$ cat src/rtl/router_1xn_if.sv
// Byte-stream side and per-channel read side of the 1-to-N packet router.
// The router connects through the slave modport and the traffic source/sink through master.
interface router_1xn_if #(
  parameter int DATA_W    = 8,
  parameter int NUM_PORTS = 3
);
  logic                        pkt_valid;
  logic [DATA_W-1:0]           data_in;
  logic [NUM_PORTS-1:0]        read_enb;
  logic [NUM_PORTS*DATA_W-1:0] data_out;
  logic [NUM_PORTS-1:0]        valid_out;
  logic                        busy;
  logic                        error;
  logic                        drop;
  logic [NUM_PORTS-1:0]        soft_reset;

  modport master (
    output pkt_valid, data_in, read_enb,
    input  data_out, valid_out, busy, error, drop, soft_reset
  );

  modport slave (
    input  pkt_valid, data_in, read_enb,
    output data_out, valid_out, busy, error, drop, soft_reset
  );
endinterface

$ cat src/rtl/router_1xn.sv
// 1-to-N packet router: decodes header bytes, checks parity and queues each packet in a
// per-channel FIFO; a channel left unread for TIMEOUT cycles is flushed.
module router_1xn #(
  parameter int DATA_W     = 8,
  parameter int NUM_PORTS  = 3,
  parameter int FIFO_DEPTH = 16,
  parameter int TIMEOUT    = 30
) (
  input  logic          clock,
  input  logic          resetn,
  router_1xn_if.slave   bus
);

  localparam int ADDR_W = $clog2(NUM_PORTS);
  localparam int LEN_W  = DATA_W - ADDR_W;
  localparam int PTR_W  = $clog2(FIFO_DEPTH);
  localparam int TCNT_W = $clog2(TIMEOUT + 1);

  localparam logic [1:0] S_DECODE      = 2'd0;
  localparam logic [1:0] S_LOAD_DATA   = 2'd1;
  localparam logic [1:0] S_LOAD_PARITY = 2'd2;
  localparam logic [1:0] S_DROP        = 2'd3;

  localparam logic [LEN_W:0] ONE_R = (LEN_W + 1)'(1);

  logic [1:0]           r_state;
  logic [ADDR_W-1:0]    r_addr;
  logic [LEN_W-1:0]     r_count;
  logic [LEN_W:0]       r_remain;
  logic [DATA_W-1:0]    r_parity;
  logic                 r_error;
  logic                 r_drop;
  logic [NUM_PORTS-1:0] r_soft_reset;

  logic [ADDR_W-1:0]           w_hdr_addr;
  logic [LEN_W-1:0]            w_hdr_len;
  logic                        w_hdr_ok;
  logic [ADDR_W-1:0]           w_target;
  logic                        w_target_full;
  logic                        w_target_flush;
  logic                        w_writing;
  logic                        w_busy;
  logic                        w_accept;
  logic [LEN_W:0]              w_left;
  logic [NUM_PORTS-1:0]        w_full;
  logic [NUM_PORTS-1:0]        w_flush;
  logic [NUM_PORTS-1:0]        w_wr_en;
  logic [NUM_PORTS-1:0]        w_valid_out;
  logic [NUM_PORTS*DATA_W-1:0] w_data_out;

  assign w_hdr_addr = bus.data_in[ADDR_W-1:0];
  assign w_hdr_len  = bus.data_in[DATA_W-1:ADDR_W];
  assign w_hdr_ok   = (int'(w_hdr_addr) < NUM_PORTS);
  assign w_target   = (r_state == S_DECODE) ? w_hdr_addr : r_addr;

  // An out-of-range header address selects no channel, so it never looks full or flushed.
  always_comb begin
    w_target_full  = 1'b0;
    w_target_flush = 1'b0;
    for (int i = 0; i < NUM_PORTS; i++) begin
      if (w_target == ADDR_W'(i)) begin
        w_target_full  = w_full[i];
        w_target_flush = w_flush[i];
      end
    end
  end

  assign w_writing = (r_state == S_LOAD_DATA) || (r_state == S_LOAD_PARITY) ||
                     ((r_state == S_DECODE) && w_hdr_ok);
  assign w_busy    = w_target_full &&
                     ((r_state == S_LOAD_DATA) || (r_state == S_LOAD_PARITY) ||
                      ((r_state == S_DECODE) && bus.pkt_valid && w_hdr_ok));
  assign w_accept  = bus.pkt_valid && !w_busy;

  always_comb begin
    for (int i = 0; i < NUM_PORTS; i++) begin
      w_wr_en[i] = w_accept && w_writing && (w_target == ADDR_W'(i)) && !w_flush[i];
    end
  end

  // Bytes of the current packet still to arrive after an abort; a byte accepted at the flush edge counts as consumed.
  always_comb begin
    w_left = ONE_R;
    if (r_state == S_LOAD_DATA) begin
      w_left = {1'b0, r_count} + ONE_R;
    end
    if (w_accept) begin
      w_left = w_left - ONE_R;
    end
  end

  always_ff @(posedge clock or negedge resetn) begin
    if (!resetn) begin
      r_state      <= S_DECODE;
      r_addr       <= '0;
      r_count      <= '0;
      r_remain     <= '0;
      r_parity     <= '0;
      r_error      <= 1'b0;
      r_drop       <= 1'b0;
      r_soft_reset <= '0;
    end else begin
      r_error      <= 1'b0;
      r_drop       <= 1'b0;
      r_soft_reset <= w_flush;
      case (r_state)
        S_DECODE: begin
          if (w_accept) begin
            if (!w_hdr_ok || w_target_flush) begin
              r_drop   <= 1'b1;
              r_remain <= {1'b0, w_hdr_len} + ONE_R;
              r_state  <= S_DROP;
            end else begin
              r_addr   <= w_hdr_addr;
              r_count  <= w_hdr_len;
              r_parity <= bus.data_in;
              r_state  <= (w_hdr_len != '0) ? S_LOAD_DATA : S_LOAD_PARITY;
            end
          end
        end
        S_LOAD_DATA: begin
          if (w_target_flush) begin
            r_drop   <= 1'b1;
            r_remain <= w_left;
            r_state  <= S_DROP;
          end else if (w_accept) begin
            r_parity <= r_parity ^ bus.data_in;
            r_count  <= r_count - LEN_W'(1);
            if (r_count == LEN_W'(1)) begin
              r_state <= S_LOAD_PARITY;
            end
          end
        end
        S_LOAD_PARITY: begin
          if (w_target_flush) begin
            r_drop   <= 1'b1;
            r_remain <= w_left;
            r_state  <= (w_left == '0) ? S_DECODE : S_DROP;
          end else if (w_accept) begin
            r_error <= (bus.data_in != r_parity);
            r_state <= S_DECODE;
          end
        end
        default: begin
          if (w_accept) begin
            r_remain <= r_remain - ONE_R;
            if (r_remain == ONE_R) begin
              r_state <= S_DECODE;
            end
          end
        end
      endcase
    end
  end

  for (genvar g = 0; g < NUM_PORTS; g++) begin : g_chan
    logic [DATA_W-1:0] r_mem [FIFO_DEPTH];
    logic [PTR_W:0]    r_wptr;
    logic [PTR_W:0]    r_rptr;
    logic [TCNT_W-1:0] r_tcnt;
    logic              w_empty;
    logic              w_pop;
    logic              w_stall;

    // The extra pointer bit separates full (MSBs differ) from empty (pointers equal).
    assign w_empty           = (r_wptr == r_rptr);
    assign w_full[g]         = (r_wptr[PTR_W] != r_rptr[PTR_W]) &&
                               (r_wptr[PTR_W-1:0] == r_rptr[PTR_W-1:0]);
    assign w_valid_out[g]    = !w_empty;
    assign w_data_out[g*DATA_W +: DATA_W] = w_empty ? '0 : r_mem[r_rptr[PTR_W-1:0]];
    assign w_pop             = bus.read_enb[g] && !w_empty;
    assign w_stall           = !w_empty && !bus.read_enb[g];
    assign w_flush[g]        = w_stall && (r_tcnt == TCNT_W'(TIMEOUT - 1));

    always_ff @(posedge clock) begin
      if (w_wr_en[g]) begin
        r_mem[r_wptr[PTR_W-1:0]] <= bus.data_in;
      end
    end

    always_ff @(posedge clock or negedge resetn) begin
      if (!resetn) begin
        r_wptr <= '0;
        r_rptr <= '0;
        r_tcnt <= '0;
      end else if (w_flush[g]) begin
        r_wptr <= '0;
        r_rptr <= '0;
        r_tcnt <= '0;
      end else begin
        if (w_wr_en[g]) begin
          r_wptr <= r_wptr + (PTR_W + 1)'(1);
        end
        if (w_pop) begin
          r_rptr <= r_rptr + (PTR_W + 1)'(1);
        end
        r_tcnt <= w_stall ? r_tcnt + TCNT_W'(1) : '0;
      end
    end
  end

  assign bus.valid_out  = w_valid_out;
  assign bus.data_out   = w_data_out;
  assign bus.busy       = w_busy;
  assign bus.error      = r_error;
  assign bus.drop       = r_drop;
  assign bus.soft_reset = r_soft_reset;

endmodule

$ cat src/flat_wrapper.sv
// flat-port wrapper written by rule: the top's interface ports become plain ports
module router_1xn_flat 
#(
  parameter int DATA_W     = 8,
  parameter int NUM_PORTS  = 3,
  parameter int FIFO_DEPTH = 16,
  parameter int TIMEOUT    = 30
)
  (clock, resetn, bus_pkt_valid, bus_data_in, bus_read_enb, bus_data_out, bus_valid_out, bus_busy, bus_error, bus_drop, bus_soft_reset);
  router_1xn_if #(.DATA_W(DATA_W), .NUM_PORTS(NUM_PORTS)) bus_i ();
  input  logic clock;
  input  logic resetn;
  input wire logic [$bits(bus_i.pkt_valid)-1:0] bus_pkt_valid;
  input wire logic [$bits(bus_i.data_in)-1:0] bus_data_in;
  input wire logic [$bits(bus_i.read_enb)-1:0] bus_read_enb;
  output wire logic [$bits(bus_i.data_out)-1:0] bus_data_out;
  output wire logic [$bits(bus_i.valid_out)-1:0] bus_valid_out;
  output wire logic [$bits(bus_i.busy)-1:0] bus_busy;
  output wire logic [$bits(bus_i.error)-1:0] bus_error;
  output wire logic [$bits(bus_i.drop)-1:0] bus_drop;
  output wire logic [$bits(bus_i.soft_reset)-1:0] bus_soft_reset;
  assign bus_i.pkt_valid = bus_pkt_valid;
  assign bus_i.data_in = bus_data_in;
  assign bus_i.read_enb = bus_read_enb;
  assign bus_data_out = bus_i.data_out;
  assign bus_valid_out = bus_i.valid_out;
  assign bus_busy = bus_i.busy;
  assign bus_error = bus_i.error;
  assign bus_drop = bus_i.drop;
  assign bus_soft_reset = bus_i.soft_reset;
  router_1xn #(.DATA_W(DATA_W), .NUM_PORTS(NUM_PORTS), .FIFO_DEPTH(FIFO_DEPTH), .TIMEOUT(TIMEOUT)) u_core (.clock(clock), .resetn(resetn), .bus(bus_i));
endmodule
$ cat config.mk
export PLATFORM = ihp-sg13g2
export DESIGN_NAME = router_1xn_flat
export DESIGN_NICKNAME = d
export VERILOG_FILES = /design/src/rtl/router_1xn_if.sv /design/src/rtl/router_1xn.sv /design/src/flat_wrapper.sv
export SDC_FILE = /design/constraint.sdc
export NUM_CORES = 1
export LEC_CHECK = 0
export ABC_AREA = 1
export ABC_CLOCK_PERIOD_IN_PS = 3500
export BUFFER_PORTS_ARGS = -buffer_cell sg13g2_buf_2
export CORE_MARGIN = 35
export CORE_UTILIZATION = 40
export DETAILED_ROUTE_END_ITERATION = 10
export PLACE_DENSITY = 0.66
export SLEW_MARGIN = 20
export SYNTH_ARGS = -nofsm -noshare
export SYNTH_HDL_FRONTEND = slang
export SYNTH_SLANG_ARGS = --single-unit
$ cat constraint.sdc
create_clock -name clock -period 3.5 [get_ports clock]
set_input_delay 0.35 -clock clock [delete_from_list [all_inputs] [get_ports clock]]
set_output_delay 0.35 -clock clock [all_outputs]
set_load 0.1 [all_outputs]
$ cat ihp-sg13g2_excerpts/config.mk
# Excerpt of ihp-sg13g2/config.mk
# A value set with ?= is a default, which the design's own settings replace.
export DONT_USE_CELLS += \
sg13g2_lgcp_1 \
sg13g2_sighold \
sg13g2_slgcp_1 \
sg13g2_dfrbp_2
export MIN_ROUTING_LAYER    ?= Metal2
export MAX_ROUTING_LAYER    ?= Metal5
$ cat ihp-sg13g2_excerpts/tech.lef
# Excerpt of ihp-sg13g2/lef/sg13g2_tech.lef
LAYER Metal1
  TYPE ROUTING ;
  DIRECTION HORIZONTAL ;
  PITCH 0.42 ;
  WIDTH 0.16 ;
END Metal1
LAYER Metal2
  TYPE ROUTING ;
  DIRECTION VERTICAL ;
  PITCH 0.48 ;
  WIDTH 0.20 ;
END Metal2
LAYER Metal3
  TYPE ROUTING ;
  DIRECTION HORIZONTAL ;
  PITCH 0.42 ;
  WIDTH 0.20 ;
END Metal3
LAYER Metal4
  TYPE ROUTING ;
  DIRECTION VERTICAL ;
  PITCH 0.48 ;
  WIDTH 0.20 ;
END Metal4
LAYER Metal5
  TYPE ROUTING ;
  DIRECTION HORIZONTAL ;
  PITCH 0.42 ;
  WIDTH 0.20 ;
END Metal5
# Excerpt of ihp-sg13g2/lef/sg13g2_stdcell.lef
SITE CoreSite
  CLASS CORE ;
  SIZE 0.48 BY 3.78 ;
END CoreSite
$ cat ihp-sg13g2_excerpts/setRC.tcl
# Excerpt of ihp-sg13g2/setRC.tcl
# Resistance in kohm and capacitance in pF, per um of wire. Final timing uses extracted values instead.
set_layer_rc -layer Metal2 -resistance 2.53519E-03 -capacitance 1.69121E-04
set_layer_rc -layer Metal3 -resistance 1.54329E-03 -capacitance 1.82832E-04
set_layer_rc -layer Metal4 -resistance 6.31424E-04 -capacitance 1.66454E-04
set_layer_rc -layer Metal5 -resistance 6.84051E-04 -capacitance 8.57431E-05
set_wire_rc -signal -resistance 2.07259E-03 -capacitance 1.73072E-04
set_wire_rc -clock -resistance 2.48603E-03 -capacitance 1.44812E-04
$ cat ihp-sg13g2_excerpts/cells.lib
/* An excerpt, not the whole library; the values are those that the flow read. It holds, for a
   selection of cell families, the type with the most total area after synthesis. Some cells of the
   worst setup path after synthesis are included. Some of that path's arcs have their delay table,
   with only the index points near the path's slews and loads. Where several tables fit an arc's
   edges, the slowest sets its delay; tables that set no delay on this path are left out. Further
   tables are examples, with their first few index points only. Other cells, attributes and tables
   are omitted. */
/* ihp-sg13g2/lib/sg13g2_stdcell_typ_1p20V_25C.lib */
library (sg13g2_stdcell_typ_1p20V_25C) {
  delay_model : table_lookup;
  capacitive_load_unit (1,pf);
  leakage_power_unit : "1pW";
  time_unit : "1ns";
  voltage_unit : "1V";
  nom_temperature : 25;
  nom_voltage : 1.2;
  operating_conditions (sg13g2_stdcell_typ_1p20V_25C) {
    process : 1;
    temperature : 25;
    voltage : 1.2;
  }
  power_lut_template (POWER_7x7ds1) {
    variable_1 : input_transition_time;
    variable_2 : total_output_net_capacitance;
  }
  lu_table_template (TIMING_DELAY_7x7ds1) {
    variable_1 : input_net_transition;
    variable_2 : total_output_net_capacitance;
  }
  power_lut_template (passive_POWER_7x1ds1) {
    variable_1 : input_transition_time;
  }
  cell (sg13g2_a221oi_1) {
    area : 14.5152;
    pin (Y) {
      direction : "output";
      function : "!((A1*A2)+(B1*B2)+C1)";
      timing () {
        related_pin : "A2";
        timing_sense : negative_unate;
        timing_type : combinational;
        when : "(A1 * B1 * !B2 * !C1)";
        cell_rise (TIMING_DELAY_7x7ds1) {
          index_1 ("0.0186, 0.0966");
          index_2 ("0.039, 0.0648, 0.108");
          values ( \
            "0.455509, 0.682144, 1.06126", \
            "0.48724, 0.714417, 1.09371" \
          );
        }
      }
    }
    pin (A1) {
      direction : "input";
      capacitance : 0.00296655;
    }
    pin (A2) {
      direction : "input";
      capacitance : 0.00300247;
    }
    pin (B1) {
      direction : "input";
      capacitance : 0.00292453;
    }
    pin (B2) {
      direction : "input";
      capacitance : 0.00302059;
    }
    pin (C1) {
      direction : "input";
      capacitance : 0.0028559;
    }
  }
  cell (sg13g2_buf_1) {
    area : 7.2576;
    pin (X) {
      direction : "output";
      function : "A";
      timing () {
        related_pin : "A";
        timing_sense : positive_unate;
        timing_type : combinational;
        cell_rise (TIMING_DELAY_7x7ds1) {
          index_1 ("0.0186, 0.0966");
          index_2 ("0.001, 0.0234, 0.039");
          values ( \
            "0.0497009, 0.115315, 0.158891", \
            "0.0829743, 0.149228, 0.192875" \
          );
        }
      }
    }
    pin (A) {
      direction : "input";
      capacitance : 0.00226339;
    }
  }
  cell (sg13g2_dfrbpq_1) {
    area : 48.9888;
    cell_leakage_power : 510.516;
    pin (Q) {
      direction : "output";
      function : "IQ";
      timing () {
        related_pin : "CLK";
        timing_sense : non_unate;
        timing_type : rising_edge;
        cell_fall (TIMING_DELAY_7x7ds1) {
          index_1 ("0.0186, 0.0966");
          index_2 ("0.001, 0.0234, 0.039");
          values ( \
            "0.154285, 0.209118, 0.243731", \
            "0.191894, 0.246853, 0.281603" \
          );
        }
      }
    }
    pin (CLK) {
      direction : "input";
      capacitance : 0.00276968;
      internal_power () {
        rise_power (passive_POWER_7x1ds1) {
          index_1 ("0.0186, 0.0966, 0.174");
          values ( \
            "0.0110468, 0.0106605, 0.0106869" \
          );
        }
      }
    }
    pin (D) {
      direction : "input";
      capacitance : 0.00141962;
    }
    pin (RESET_B) {
      direction : "input";
      capacitance : 0.00508666;
    }
    ff (IQ,IQN) {
      clear : "RESET_B'";
      clocked_on : "CLK";
      next_state : "D";
    }
  }
  cell (sg13g2_nand2_1) {
    area : 7.2576;
    cell_leakage_power : 81.2456;
    pin (Y) {
      direction : "output";
      function : "!(A*B)";
      timing () {
        related_pin : "A";
        timing_sense : negative_unate;
        timing_type : combinational;
        cell_fall (TIMING_DELAY_7x7ds1) {
          index_1 ("0.0186, 0.0966, 0.174");
          index_2 ("0.001, 0.0234");
          values ( \
            "0.0301493, 0.124142", \
            "0.0529312, 0.165599", \
            "0.0657727, 0.201198" \
          );
        }
      }
    }
    pin (A) {
      direction : "input";
      capacitance : 0.00288593;
    }
    pin (B) {
      direction : "input";
      capacitance : 0.00297812;
    }
  }
  cell (sg13g2_nor2_1) {
    area : 7.2576;
    pin (Y) {
      direction : "output";
      function : "!(A+B)";
      timing () {
        related_pin : "A";
        timing_sense : negative_unate;
        timing_type : combinational;
        cell_rise (TIMING_DELAY_7x7ds1) {
          index_1 ("0.0186, 0.0966");
          index_2 ("0.001, 0.0234");
          values ( \
            "0.0419479, 0.172917", \
            "0.0656106, 0.20404" \
          );
        }
      }
    }
    pin (A) {
      direction : "input";
      capacitance : 0.00304068;
    }
    pin (B) {
      direction : "input";
      capacitance : 0.00291906;
    }
  }
  cell (sg13g2_o21ai_1) {
    area : 9.072;
    cell_leakage_power : 126.64;
    pin (Y) {
      direction : "output";
      function : "!((A1+A2)*B1)";
      timing () {
        related_pin : "B1";
        timing_sense : negative_unate;
        timing_type : combinational;
        when : "(!A1 * A2)";
        cell_fall (TIMING_DELAY_7x7ds1) {
          index_1 ("0.0186, 0.0966");
          index_2 ("0.001, 0.0234, 0.039");
          values ( \
            "0.0305325, 0.125421, 0.189685", \
            "0.0513187, 0.164905, 0.230136" \
          );
        }
      }
      internal_power () {
        related_pin : "B1";
        rise_power (POWER_7x7ds1) {
          index_1 ("0.0186, 0.0966, 0.174");
          index_2 ("0.001, 0.0234, 0.039");
          values ( \
            "0.00172614, 0.00224959, 0.00224182", \
            "0.00156982, 0.00200902, 0.00204874", \
            "0.00172095, 0.00186158, 0.00200056" \
          );
        }
      }
    }
    pin (A1) {
      direction : "input";
      capacitance : 0.00337155;
    }
    pin (A2) {
      direction : "input";
      capacitance : 0.0033406;
    }
    pin (B1) {
      direction : "input";
      capacitance : 0.00320963;
    }
  }
}
# The excerpt's cells in the synthesized netlist

Instances and area:

| library cell                  | number | area (um^2) |
|---|---|---|
| dfrbpq_1                      | 459    | 22485.9 |
| o21ai_1                       | 453    | 4109.6 |
| nand2_1                       | 558    | 4049.7 |
| buf_1                         | 127    | 921.7 |
| nor2_1                        | 103    | 747.5 |
| a221oi_1                      | 8      | 116.1 |
| types not in the excerpt (28) | 962    | 9674.9 |
| all cells                     | 2670   | 42105.5 |

# Worst setup path after synthesis, arc by arc

OpenSTA, ideal clock, no wires.

Path type: reg2out
Launch clock arrival: 0.0000 ns

Arcs:

| library cell | arc    | edge in and out | slew at the input (ns) | load capacitance (pF) | arc delay (ns) |
|---|---|---|---|---|---|
| dfrbpq_1     | CLK->Q | rise->fall      | 0.0000                 | 0.0022                | 0.1483 |
| buf_1        | A->X   | fall->fall      | 0.0180                 | 0.0101                | 0.0750 |
| buf_1        | A->X   | fall->fall      | 0.0410                 | 0.0271                | 0.1260 |
| nor2_1       | A->Y   | fall->rise      | 0.0910                 | 0.0023                | 0.0719 |
| buf_1        | A->X   | rise->rise      | 0.0457                 | 0.0160                | 0.1052 |
| buf_1        | A->X   | rise->rise      | 0.0746                 | 0.0299                | 0.1578 |
| nand2_1      | A->Y   | rise->fall      | 0.1301                 | 0.0029                | 0.0686 |
| nand3_1      | C->Y   | fall->rise      | 0.0491                 | 0.0033                | 0.0504 |
| o21ai_1      | B1->Y  | rise->fall      | 0.0391                 | 0.0030                | 0.0447 |
| a221oi_1     | A2->Y  | fall->rise      | 0.0503                 | 0.1000                | 1.0042 |

Arrival time: 1.8524 ns
Required time: 3.1500 ns
Slack: 1.2976 ns

==> results.yml <==
critical_path:
  rr_startpoint: "u_core.r_state[0]"
  cp.required_ns: 3.15
  worstSetupStartpointType: "flip-flop"
  r2r-end: "u_core.g_chan[1].r_mem[13][4]"
  crit_path_start: "u_core.g_chan[0].r_rptr[1]"
  critPathCaptureType: "output pin"
  path_class: "flip-flop to output pin"
  critPathArrivalTime_ns: 2.33
  reg2reg_slack_ns: 0.86
  slowest_stage: "nor2_1"
  cpMostUsedCell: "buf_1"
  r2r_cells: 18
  cp-endpoint: "bus_data_out[1]"
  cpPeakStageDelay_ns: 0.27
  cp_max_fo: 8
  cp_cell_sequence: "buf_1, inv_1, nor2_1, buf_1, buf_1, a22oi_1, nand3_1, nand3_1, a21oi_1, buf_2"
cts:
  clk_latency_ns: 0.34
  tritoncts: "done"
  cts_resized: 0
  clk_pin_slew_ns: 0.02
  cts.sinks: 459
  h-tree-depth: 4
  hold_buffers: 0
  cts-buffers-inserted: 75
  max-clock-path-buffers: 3
  postCtsSetupBuffers: 0
  root_buffer: "buf_16"
sta:
  layout_min_cycle_time_ns: 2.68
  timing_hold_violations_final: 0
  fin_setup_tns_ns: 0
  slew_violations: 0
  setup_ws_ns: 0.822
  finalCritPeriodShare: 0.765
  fin_hold_ws_ns: 0.166
  worst_pin_slew_ns: 0.479
  fin_skew_ns: 0.0279
  drv_fanout: 1
  fmax_mhz: 373
  relSlewSlack: 0.809
  rsz0062_at_grt: "no"
  setup_violations: 0
floorplanning:
  taps: 0
  initial_core_util: 0.404
  rows: 85
  core_sq_um: 104000
  die_h_um: 394
  die_w_um: 394
  pin_count: 47
  die_area_sq_um: 156000
routing:
  drtIter0Drc: 844
  drtPass1Iterations: 4
  antenna_left: 0
  wire_per_inst_um: 25.9
  finalWirelength_mm: 82.9
  drc: 0
  vias: 18607
  drt-vias-per-instance: 5.82
final_layout:
  area_delta_synth_final_pct: 14.0
  multiInputGateArea_sq_um: 16100
  fin_nets: 3205
  fillers: 6222
  regArea_sq_um: 22500
  n_antenna_cell: 0
  layout_common_cells: "nand2_1 (558), dfrbpq_1 (459), o21ai_1 (453), tiehi (384), buf_1 (261)"
  layout-drive-gt1-share: 0.0573
  final_common_cell: "nand2_1"
  finalNonFillerCells: 3196
logic_synthesis:
  netlist.area_leader.share: 0.534
  yosysWarnings: 1
  synth_cell_types: 34
  ys_top_cells_by_area: "dfrbpq_1 (53%), o21ai_1 (9.8%), nand2_1 (9.6%)"
  avgSynthCellArea_sq_um: 15.8
  seq_area_frac_synth: 0.534
  netlist_area_sq_um: 42100
  netlist_instances: 2670
  synth_top_area_cell: "dfrbpq_1"
  ys.flop_type: "dfrbpq_1"
  yosys_register_bits: 459
power:
  swShare: 0.308
  p_int_mw: 13.5
  switchingPower_mw: 6.00
  seqPwrFrac: 0.463
  cellPowerDensity_nw_per_um2: 406
  p_leak_nw: 3730
  clock_power_share: 0.259
  ir_drop_uv: 14700
  pwr-share-comb: 0.278
place:
  hpwl_mm: 63.3
  gp_routability_congestion: 0.478
  place_ws_ns: 0.780
  port_buffers: 46
  dp.cells: 3114
global_routing:
  busiest_layer: "Metal2"
  grtUsagemetal3: 0.119
  track_usage: 0.0694
  grt_util_metal2: 0.162
  grt_util_metal4: 0
  grt_pass1_vias: 18820
  grt-ovfl-total: 0
  antenna_found_initial: 0
  grt_pass1_wl_mm: 128
  grt_max_degree: 17
hold_path:
  holdCritPathClass: "input pin to flip-flop"
outcome:
  violations: "fanout limit"
  status: "complete, but fails checks"
flow_run:
  drv_cap: 0
## per-layer routing
layer   vias to the layer above  wire (um)
Metal1                     9851          -
Metal2                     8458      42600
Metal3                      298      38500
Metal4                        0       1810
Metal5                        -          0
## registers in the layout, indices dropped and copies added, names as in the netlist
signal,count
u_core.g_chan.r_mem,384
u_core.g_chan.r_rptr,15
u_core.g_chan.r_tcnt,15
u_core.g_chan.r_wptr,15
u_core.r_parity,8
u_core.r_remain,7
u_core.r_count,6
u_core.bus.soft_reset,3
u_core.r_addr,2
u_core.r_state,2
u_core.bus.drop,1
u_core.bus.error,1
## cell type report
cell class                 count  share of cell area
multi-input combinational   1853               0.335
inverter                     111              0.0132
clock buffer                  82              0.0775
sequential                   459               0.468
timing repair buffer         307              0.0482
tie                          384              0.0581
## worst max-delay path, delay by kind of cell, from the launching register on
| kind | cells | cell delay [ns] |
|---|---|---|
| buffers and inverters | 5 | 1.07 |
| AO/OA/AOI/OAI | 2 | 0.28 |
| flip-flops | 1 | 0.24 |
| AND/OR/NAND/NOR | 3 | 0.40 |
## cell usage after synthesis, types with 2 or more instances
library cell and number:
inv_1 106, buf_16 8, dfrbpq_1 459, a22oi_1 33
nor2b_1 12, buf_2 41, and2_1 3, buf_4 43
nor2_1 103, nand2_1 558, a21o_1 2, xnor2_1 19
buf_8 27, inv_4 2, o21ai_1 453, buf_1 127
nor3_2 5, nand3_1 211, nor3_1 40, a21oi_1 165
nand3b_1 5, nand2b_1 167, nor2_2 11, inv_2 2
nor4_1 5, a221oi_1 8, xor2_1 13, nand2_2 32
nand4_1 5
## power by group through the flow
stage / Combinational, mW / Sequential, mW / Clock, mW
2_1_floorplan: 4.12 / 8.89 / 0
3_3_place_gp: 5.38 / 9.07 / 0
3_5_place_dp: 5.40 / 9.08 / 0
4_1_cts: 5.43 / 9.03 / 5.08
5_1_grt: 5.98 / 9.11 / 5.29
6_report: 5.42 / 9.02 / 5.05
## logic make-up after synthesis
logic type,Yosys count,synth area share
flip-flops,459,0.534
AND/OR/NAND/NOR,1158,0.225
multiplexers,1,0.000431
other,1,0.000172
XOR/XNOR,32,0.0110
AO/OA/AOI/OAI,662,0.145
buffers and inverters,357,0.0843
## worst min path at each step
stage	startpoint	end	slack (ns)	depth (start not counted)
4_1_cts	bus_read_enb[2]	u_core.g_chan[2].r_tcnt[0]	0.1	2
6_report	bus_read_enb[2]	u_core.g_chan[2].r_tcnt[0]	0.17	2
2_1_floorplan	u_core.g_chan[0].r_tcnt[0]	u_core.g_chan[0].r_tcnt[0]	0.26	1
3_5_place_dp	u_core.g_chan[0].r_mem[5][4]	u_core.g_chan[0].r_mem[5][4]	0.28	2
5_1_grt	bus_read_enb[2]	u_core.g_chan[2].r_tcnt[0]	0.07	2
3_3_place_gp	u_core.g_chan[2].r_mem[5][0]	u_core.g_chan[2].r_mem[5][0]	0.27	2
## stage by stage
stage,power (mW),util,instance area [sq um]
floorplan,13.0,-,44900
finish,19.5,0.461,48000
global placement,14.5,0.425,44300
CTS,19.5,0.461,48000
global route,20.4,0.461,48000
detailed placement,14.5,0.425,44300
Power figures use the tool's default switching activity.
